<file path="src/rtl/sd_audio_stream_ctrl.sv">
// sd_audio_stream_ctrl: sequences 512-byte SD block reads into the audio
// sample FIFO so the PWM player never starves. One block is read at a time,
// only when the FIFO has room for a whole block.
// Optional build macro: SD_STREAM_LOOP_EN. When defined, the stream loops
// back to the base address after the last block until stopped.
module sd_audio_stream_ctrl #(
    parameter int BLOCK_BYTES = 512,
    parameter int FIFO_DEPTH  = 2048,
    parameter int CNT_W       = 11
) (
    input  logic             clk,
    input  logic             reset_n,
    input  logic             start,
    input  logic             stop,
    input  logic [31:0]      base_addr,
    input  logic [23:0]      num_blocks,
    input  logic             sd_ready,
    input  logic             sd_byte_available,
    input  logic [7:0]       sd_dout,
    output logic             sd_rd,
    output logic [31:0]      sd_address,
    input  logic [CNT_W-1:0] fifo_count,
    input  logic             fifo_full,
    output logic             fifo_wr_en,
    output logic [7:0]       fifo_din,
    output logic             busy,
    output logic             done,
    output logic             err_overflow,
    output logic [23:0]      blocks_done,
    output logic [2:0]       state
);
    localparam int BC_W = $clog2(BLOCK_BYTES + 1);

    typedef enum logic [2:0] {
        IDLE   = 3'd0,
        ROOM   = 3'd1,
        ISSUE  = 3'd2,
        ACK    = 3'd3,
        STREAM = 3'd4,
        NEXT   = 3'd5,
        DONE   = 3'd6
    } state_t;

    state_t          cur_state;
    state_t          next_state;
    logic [23:0]     num_latched;
    logic [BC_W-1:0] byte_cnt;
    logic            byte_avail_q;
    logic            stop_pend;
    logic            byte_edge;
    logic            room_ok;
    logic            stop_req;
    logic            last_block;
    logic [31:0]     room_avail;
`ifdef SD_STREAM_LOOP_EN
    logic [31:0]     base_latched;
`endif

    // A new SD byte is announced by a rising edge on the level-type strobe
    assign byte_edge  = sd_byte_available & ~byte_avail_q;
    assign room_avail = 32'(FIFO_DEPTH) - 32'(fifo_count);
    assign room_ok    = room_avail >= 32'(BLOCK_BYTES);
    assign stop_req   = stop_pend | stop;
    assign last_block = (blocks_done + 24'd1) == num_latched;
    assign busy       = (cur_state != IDLE);
    assign state      = cur_state;

    // State register
    always_ff @(posedge clk or negedge reset_n) begin
        if (!reset_n) begin
            cur_state <= IDLE;
        end else begin
            cur_state <= next_state;
        end
    end

    // Next-state logic; a started SD read always runs to the end of its block
    always_comb begin
        next_state = cur_state;
        case (cur_state)
            IDLE: begin
                if (start) begin
                    next_state = (num_blocks == 24'd0) ? DONE : ROOM;
                end
            end
            ROOM: begin
                if (stop_req) begin
                    next_state = DONE;
                end else if (room_ok && sd_ready) begin
                    next_state = ISSUE;
                end
            end
            ISSUE: begin
                if (sd_rd && !sd_ready) begin
                    next_state = STREAM;
                end
            end
            ACK: begin
                next_state = STREAM;
            end
            STREAM: begin
                if ((byte_cnt == BC_W'(BLOCK_BYTES)) && sd_ready) begin
                    next_state = NEXT;
                end
            end
            NEXT: begin
`ifdef SD_STREAM_LOOP_EN
                next_state = stop_req ? DONE : ROOM;
`else
                next_state = (last_block || stop_req) ? DONE : ROOM;
`endif
            end
            DONE: begin
                next_state = IDLE;
            end
            default: begin
                next_state = IDLE;
            end
        endcase
    end

    // Read request: raised the cycle after entering ISSUE, dropped once the controller goes busy
    always_ff @(posedge clk or negedge reset_n) begin
        if (!reset_n) begin
            sd_rd <= 1'b0;
        end else begin
            sd_rd <= (cur_state == ISSUE) && (next_state == ISSUE);
        end
    end

    // Block address, block count and per-block byte counter
    always_ff @(posedge clk or negedge reset_n) begin
        if (!reset_n) begin
            sd_address   <= 32'd0;
            blocks_done  <= 24'd0;
            num_latched  <= 24'd0;
            byte_cnt     <= '0;
`ifdef SD_STREAM_LOOP_EN
            base_latched <= 32'd0;
`endif
        end else begin
            case (cur_state)
                IDLE: begin
                    if (start) begin
                        sd_address   <= base_addr;
                        blocks_done  <= 24'd0;
                        num_latched  <= num_blocks;
                        byte_cnt     <= '0;
`ifdef SD_STREAM_LOOP_EN
                        base_latched <= base_addr;
`endif
                    end
                end
                STREAM: begin
                    if (byte_edge) begin
                        byte_cnt <= byte_cnt + BC_W'(1);
                    end
                end
                NEXT: begin
                    byte_cnt <= '0;
`ifdef SD_STREAM_LOOP_EN
                    if (last_block && !stop_req) begin
                        sd_address  <= base_latched;
                        blocks_done <= 24'd0;
                    end else begin
                        sd_address  <= sd_address + 32'(BLOCK_BYTES);
                        blocks_done <= blocks_done + 24'd1;
                    end
`else
                    sd_address  <= sd_address + 32'(BLOCK_BYTES);
                    blocks_done <= blocks_done + 24'd1;
`endif
                end
                default: begin
                end
            endcase
        end
    end

    // Byte capture: one FIFO write per strobe edge, suppressed while the FIFO is full
    always_ff @(posedge clk or negedge reset_n) begin
        if (!reset_n) begin
            byte_avail_q <= 1'b0;
            fifo_wr_en   <= 1'b0;
            fifo_din     <= 8'd0;
        end else begin
            byte_avail_q <= sd_byte_available;
            fifo_wr_en   <= 1'b0;
            if ((cur_state == STREAM) && byte_edge) begin
                fifo_din   <= sd_dout;
                fifo_wr_en <= ~fifo_full;
            end
        end
    end

    // Control flags: sticky overflow, pending stop and the completion pulse
    always_ff @(posedge clk or negedge reset_n) begin
        if (!reset_n) begin
            err_overflow <= 1'b0;
            stop_pend    <= 1'b0;
            done         <= 1'b0;
        end else begin
            done <= (cur_state == DONE);
            if ((cur_state == IDLE) || (cur_state == DONE)) begin
                stop_pend <= 1'b0;
            end else if (stop) begin
                stop_pend <= 1'b1;
            end
            if ((cur_state == IDLE) && start) begin
                err_overflow <= 1'b0;
            end else if ((cur_state == STREAM) && byte_edge && fifo_full) begin
                err_overflow <= 1'b1;
            end
        end
    end

endmodule

</file>
<file path="config.mk">
export PLATFORM = asap7
export DESIGN_NAME = sd_audio_stream_ctrl
export DESIGN_NICKNAME = d
export VERILOG_FILES = /design/src/rtl/sd_audio_stream_ctrl.sv
export SDC_FILE = /design/constraint.sdc
export NUM_CORES = 1
export LEC_CHECK = 0
export ABC_AREA = 1
export BUFFER_PORTS_ARGS = -buffer_cell BUFx4_ASAP7_75t_R
export CORE_MARGIN = 1
export CORE_UTILIZATION = 35
export CORNER = WC
export DETAILED_ROUTE_END_ITERATION = 7
export GPL_ROUTABILITY_DRIVEN = 0
export SLEW_MARGIN = 25
export SYNTH_ARGS = -nofsm -noshare
export SYNTH_HDL_FRONTEND = slang
export SYNTH_SLANG_ARGS = --single-unit
</file>
<file path="constraint.sdc">
# times in ps, capacitances in fF
create_clock -name clk -period 530 [get_ports clk]
set_input_delay 26.5 -clock clk [delete_from_list [all_inputs] [get_ports clk]]
set_output_delay 26.5 -clock clk [all_outputs]
set_load 2 [all_outputs]
</file>
==> results of run 1 <==
-- per-layer routing --
| layer | part of all wire, % | routed length [um] | track usage (%) | vias up |
|---|---|---|---|---|
| M1 | - | - | - | 3107 |
| M2 | 38 | 912 | 18.7 | 4419 |
| M3 | 49 | 1160 | 17.1 | 423 |
| M4 | 9.3 | 222 | 2.86 | 97 |
| M5 | 4.1 | 98 | 2.33 | 0 |
| M6 | 0 | 0 | 0 | 0 |
| M7 | 0 | 0 | 0 | - |
-- logic make-up after synthesis --
| logic type | count (synthesis) |
|---|---|
| xor gates and xnor gates | 29 |
| DFF | 107 |
| AOI/OAI and AO/OA | 179 |
| other | 1 |
| and+or+nand+nor | 262 |
| buffers and inverters | 162 |
-- worst max-delay path by stage --
stage / start / slack [ps] / endpoint / cells past startpoint
2_1_floorplan: blocks_done[8] / 13 / state[1] / 12
3_3_place_gp: blocks_done[8] / 6 / state[2] / 13
4_1_cts: blocks_done[8] / 6 / state[0] / 13
3_5_place_dp: blocks_done[8] / -6 / state[2] / 13
6_report: blocks_done[7] / 13 / state[0] / 13
5_1_grt: blocks_done[4] / -6 / state[0] / 13
-- power by group --
group	internal, W	total [W]	switching [W]	leakage (nW)
sequential	0.000247	0.000291	0.0000433	229
clock	0.0000346	0.000101	0.0000660	26.5
combinational	0.000249	0.000492	0.000242	1220
total	0.000530	0.000883	0.000351	1480
-- Yosys cell counts (2+ instances only) --
master / count / share of area [%]
AOI22x1: 3 / 0.44
INVx2: 12 / 0.71
NAND3x1: 10 / 1.6
AO221x1: 4 / 0.59
DFFASRHQNx1: 107 / 41
OA21x2: 11 / 1.1
OR4x1: 11 / 1.1
AO21x1: 76 / 6.8
BUFx3: 2 / 0.18
AO22x1: 11 / 1.5
NOR2x1: 94 / 8.4
INVx1: 110 / 4.9
NAND2x2: 9 / 1.3
NOR2x2: 10 / 1.5
AO32x1: 23 / 2.7
OAI22x1: 5 / 0.74
XOR2x1: 3 / 0.53
XNOR2x2: 6 / 0.98
AOI21x1: 23 / 2.7
OAI21x1: 21 / 2.5
NOR3x1: 6 / 0.98
XOR2x2: 20 / 3.3
OR2x2: 5 / 0.44
BUFx2: 36 / 2.7
OR3x1: 5 / 0.44
AND4x1: 2 / 0.21
AND3x1: 27 / 2.4
AND2x2: 26 / 2.3
NAND2x1: 53 / 4.7
-- registers in the layout, summed over array words and instances (netlist names) --
| signal | flops |
|---|---|
| sd_address | 32 |
| blocks_done | 24 |
| num_latched | 24 |
| byte_cnt | 10 |
| fifo_din | 8 |
| state | 3 |
| byte_avail_q | 1 |
| done | 1 |
| err_overflow | 1 |
| fifo_wr_en | 1 |
| sd_rd | 1 |
| stop_pend | 1 |
-- cell type report --
type | instances | area (um2)
Tap cell | 122 | 3.56
Timing Repair Buffer | 335 | 29.7
Multi-Input combinational cell | 470 | 49.6
Clock inverter | 5 | 0.452
Inverter | 123 | 5.63
Sequential cell | 107 | 40.6
Tie cell | 107 | 4.68
Fill cell | 1466 | 140
Clock buffer | 10 | 1.12
-- repair_timing --
action,CTS,global route
setup buffers,1,19
hold endpoints to repair,117,2
pin swaps,2,17
endpoints found under the setup margin,3,6
hold buffers,127,2
-- stage by stage --
stage | instance area [um2] | hold slack [ps] | instances
floorplan | 103 | -1.75 | 846
global placement | 122 | 49.8 | 1113
detailed placement | 122 | 49.6 | 1113
CTS | 133 | 1.48 | 1256
global route | 135 | 0.596 | 1279
finish | 135 | 6.27 | 1279
-- worst max-delay path, cell delays in order (launching register included) --
cell	delay (ps)
DFFASRHQNx1	122
NOR2x1	41
NAND2x1	33
NOR2x2	35
NAND2x2	41
INVx3	21
NOR2x2	20
XOR2x1	37
NOR2x1	29
NAND2x2	27
NOR2x1	23
NAND2x1	22
OAI21x1	17
OAI21x1	20
==> results.toml, run 1 <==
[drt]
routed_via_density = 6.29
firstDrtPassIters = 3
drc_errors = 0
ant_nets = 0
finalWirelength_um = 2400
post_drt_wl_per_cell_um = 1.87
dr_total_vias = 8046
drt_iter0_drc = 164

[sta]
period_share_pct = 97.5
fmax_mhz = 1940
hold_viol = 0
rsz0062_at_grt = "yes"
skew_ps = 9.67
setup_viol = 0
min_period_ps = 517
final-max-slew-violation-count = 0
timing.final.ws_setup_ps = 13.3
slew_headroom_pct = 33.7
tightest_slew_ps = 212
fin_setup_tns_ps = 0

[synthesis]
yosys.area_share.simple_pct = 26.0
synth_fa_ha_area_share_pct = 0
synth-main-ff-cell = "DFFASRHQNx1"
synthCells = 740
synthArstFlopShare_pct = 100
synth_comb_area_leader = "simple AND/OR/NAND/NOR gates"
synth_xor_area_share_pct = 4.77
yosysSeqAreaShare_pct = 41.2
synth.avg_cell_area_um2 = 0.133
synth.distinct_cells = 38
ys_ff_latch = 107
yosys_warnings = 1
syn_area_um2 = 98.4
synth_compound_area_share_pct = 19.3

[grt]
grt_util_all_layers_pct = 8.37
grt_overflow = 0
grt_max_degree = 59
grt_pass1_wl_um = 3750
grt_pass1_vias = 7635

[floorplan]
fp.dieW_um = 18.8
start_util_pct = 35.7
dieHeight_um = 18.8
rows = 61
dieArea_um2 = 352
pin_count = 154
fp.coreArea_um2 = 276

[placement]
dp_hpwl_um = 1760
place_ws_ps = -5.85
io_buffers = 153

[clock_tree]
clk_latency_ps = 101
path_clk_slew_ps = 48
htreeDepth = 3
clock_sinks = 107
cts_buffers = 9
cts-root-buf = "BUFx4"
cts_tree = "built"
clockBufferDepth = 2

[job]
maxCapViolCount = 0

[pwr]
p_total_w = 0.000883
power_density_nw_per_um2 = 6530
leakagePower_nw = 1480
peakVddDrop_mv = 2.30

[cells_and_area]
final_common_cell = "BUFx2"
area_growth_pct = 37.4
fin_util_pct = 49.0
nNetsFinal = 1235
antenna_cells = 0
final_cell_mix = "169 x BUFx2, 162 x BUFx4, 107 x INVx1, 107 x DFFASRHQNx1, 107 x TIEHIx1"
layout-drive-gt1-share_pct = 40.0

[setup_path]
crit_path_end_kind = "flop"
critPathArrivalTime_ps = 589
cp-start-kind = "flop"
reg2reg_slack_ps = 13
worstPathMaxFanout = 6
r2r_end = "state[0]"
r2r_cells = 13
critical_path_required_ps = 603
crit_type = "reg -> reg"
r2r-start = "blocks_done[7]"

[hold_path]
hold_path.class = "in -> reg"
hold_end = "sd_address[25]"
hold_path_startpoint = "start"
hold_path_depth = 3

[outcome]
status = "finished, final reports clean"
Power figures use the tool's default switching activity.
==> inputs of run 2 (changes only) <==
--- a/config.mk
+++ b/config.mk
@@ -8,7 +8,7 @@
 export ABC_AREA = 1
 export BUFFER_PORTS_ARGS = -buffer_cell BUFx4_ASAP7_75t_R
 export CORE_MARGIN = 1
-export CORE_UTILIZATION = 35
+export CORE_UTILIZATION = 30
 export CORNER = WC
 export DETAILED_ROUTE_END_ITERATION = 7
 export GPL_ROUTABILITY_DRIVEN = 0
==> run 2 against run 1 <==
Compared with the run above: register-to-register slack hardly changed; via count hardly changed; global-route usage is 1.0 points lower; worst setup slack better by 0.55 ps.
==> results.toml, run 2 (synthesis results as in run 1) <==
[setup_path]
slowest_delay_ps = 117
crit_path_end_kind = "flop"
crit_type = "reg -> reg"
critPathArrivalTime_ps = 597
crit_buf_inv = 1
crit_slowest_cell = "DFFASRHQNx1"
cp-start-kind = "flop"
cpMostUsedCell = "NOR2x1"
worstPathMaxFanout = 6
crit_family = "simple AND/OR/NAND/NOR gates"
cp_cell_sequence = "NOR2x1 -> NAND2x1 -> NOR2x2 -> BUFx3 -> AOI21x1 -> NOR2x1 -> XNOR2x2 -> NOR2x1 -> NAND2x1 -> NOR2x1 -> NAND2x1 -> OAI21x1 -> OAI21x1"
critical_path_required_ps = 611

[grt]
grt_pass1_vias = 7465
grt_max_degree = 81
grt_util_all_layers_pct = 7.38
grt_pass1_wl_um = 3800
grt_overflow = 0

[drt]
route.m4.wl_um = 188
m3_length_um = 1140
wl_m2_um = 978
finalWirelength_um = 2430
drc_errors = 0
firstDrtPassIters = 6
drt_iter0_drc = 102
ant_nets = 0
dr_total_vias = 8051
routed_via_density = 6.22
post_drt_wl_per_cell_um = 1.87

[pwr]
peakVddDrop_mv = 2.17
power_density_nw_per_um2 = 6430
leakagePower_nw = 1480

[cells_and_area]
nNetsFinal = 1242
top_register = "sd_address"
top_regs = "sd_address: 32 flops, blocks_done: 24 flops, num_latched: 24 flops"
stdcell_count = 1295
area_growth_pct = 37.8
final_cell_mix = "174 x BUFx2, 161 x BUFx4, 109 x INVx1"
largest_reg_flops = 32
final_common_cell = "BUFx2"
antenna_cells = 0
layout-drive-gt1-share_pct = 40.1
fin_util_pct = 42.2

[sta]
rsz0062_at_grt = "yes"
slew_headroom_pct = 37.1
period_share_pct = 97.4
tightest_slew_ps = 201
setup_viol = 0
hold_viol = 0
fin_hold_ws_ps = 6.83
final-max-slew-violation-count = 0
fin_setup_tns_ps = 0
skew_ps = 8.91
timing.final.ws_setup_ps = 13.8
fmax_mhz = 1940
min_period_ps = 516

[placement]
place_inst = 1127
dp_hpwl_um = 1840
place_ws_ps = 9.76
io_buffers = 153

[floorplan]
fp.coreArea_um2 = 321
start_util_pct = 30.6
fp.dieW_um = 20.1
dieArea_um2 = 404
dieHeight_um = 20.1
rows = 66
pin_count = 154

[outcome]
status = "finished, final reports clean"

[clock_tree]
clk_latency_ps = 102
cts_tree = "built"
htreeDepth = 3
cts-root-buf = "BUFx4"
cts_buffers = 9
path_clk_slew_ps = 49
clockBufferDepth = 2
clock_sinks = 107

[hold_path]
hold_path.class = "in -> reg"

[job]
maxCapViolCount = 0
[run 2: changes by cell type in the layout (fill, tap and decap cells not counted), moves of 2 or more]
cell and delta:
BUFx10 -2, BUFx2 +5, BUFx3 +4, INVx1 +2, INVx2 -2, INVx4 -2
[run 2: final timing paths]
check                           slack, ps  cells after the start           start        endpoint
worst max register to register         14                     13  blocks_done[7]        state[0]
worst min register to register         85                      1  sd_address[13]  sd_address[13]
worst max-delay path                   14                     13  blocks_done[7]        state[0]
max in group asynchronous             445                      5         reset_n  sd_address[15]
min in group asynchronous              21                      5         reset_n        state[1]
worst min-delay path                    7                      5        sd_ready        state[0]
[run 2: timing repair]
item                       CTS  global route
setup endpoints to repair    0             4
hold buffers               130             4
setup buffers                0            20
hold endpoints to repair   123            25
[run 2: area by class of cell]
type | instances | area (um2)
Inverter | 123 | 5.60
Fill cell | 1716 | 186
Clock inverter | 4 | 0.350
Timing Repair Buffer | 342 | 30.0
Multi-Input combinational cell | 470 | 49.6
Tap cell | 132 | 3.85
Tie cell | 107 | 4.68
Clock buffer | 10 | 0.991
Sequential cell | 107 | 40.6
[run 2: report_power, final]
group	switching [W]	internal, W
clock network	0.0000633	0.0000288
registers	0.0000438	0.000247
logic	0.000240	0.000247
total	0.000347	0.000523
[run 2: tightest hold or removal path, delay by kind of cell]
kind	cells	cell delay [ps]
buffers and inverters	2	42
AO/OA/AOI/OAI	3	71
[run 2: per-stage QoR]
stage	total power [W]	area [um2]
after floorplan	0.000639	103
after global placement	0.000766	122
after detailed placement	0.000768	122
after CTS	0.000876	133
after global routing	0.000912	136
final	0.000872	136
[run 2: metal layers]
| layer | track usage [%] | vias to the layer above | share of wire, % |
|---|---|---|---|
| M7 | 0 | - | 0 |
| M6 | 0 | 0 | 0 |
| M5 | 2.70 | 0 | 4.9 |
| M4 | 2.05 | 109 | 7.8 |
| M3 | 14.1 | 446 | 47 |
| M2 | 17.3 | 4375 | 40 |
| M1 | - | 3121 | - |
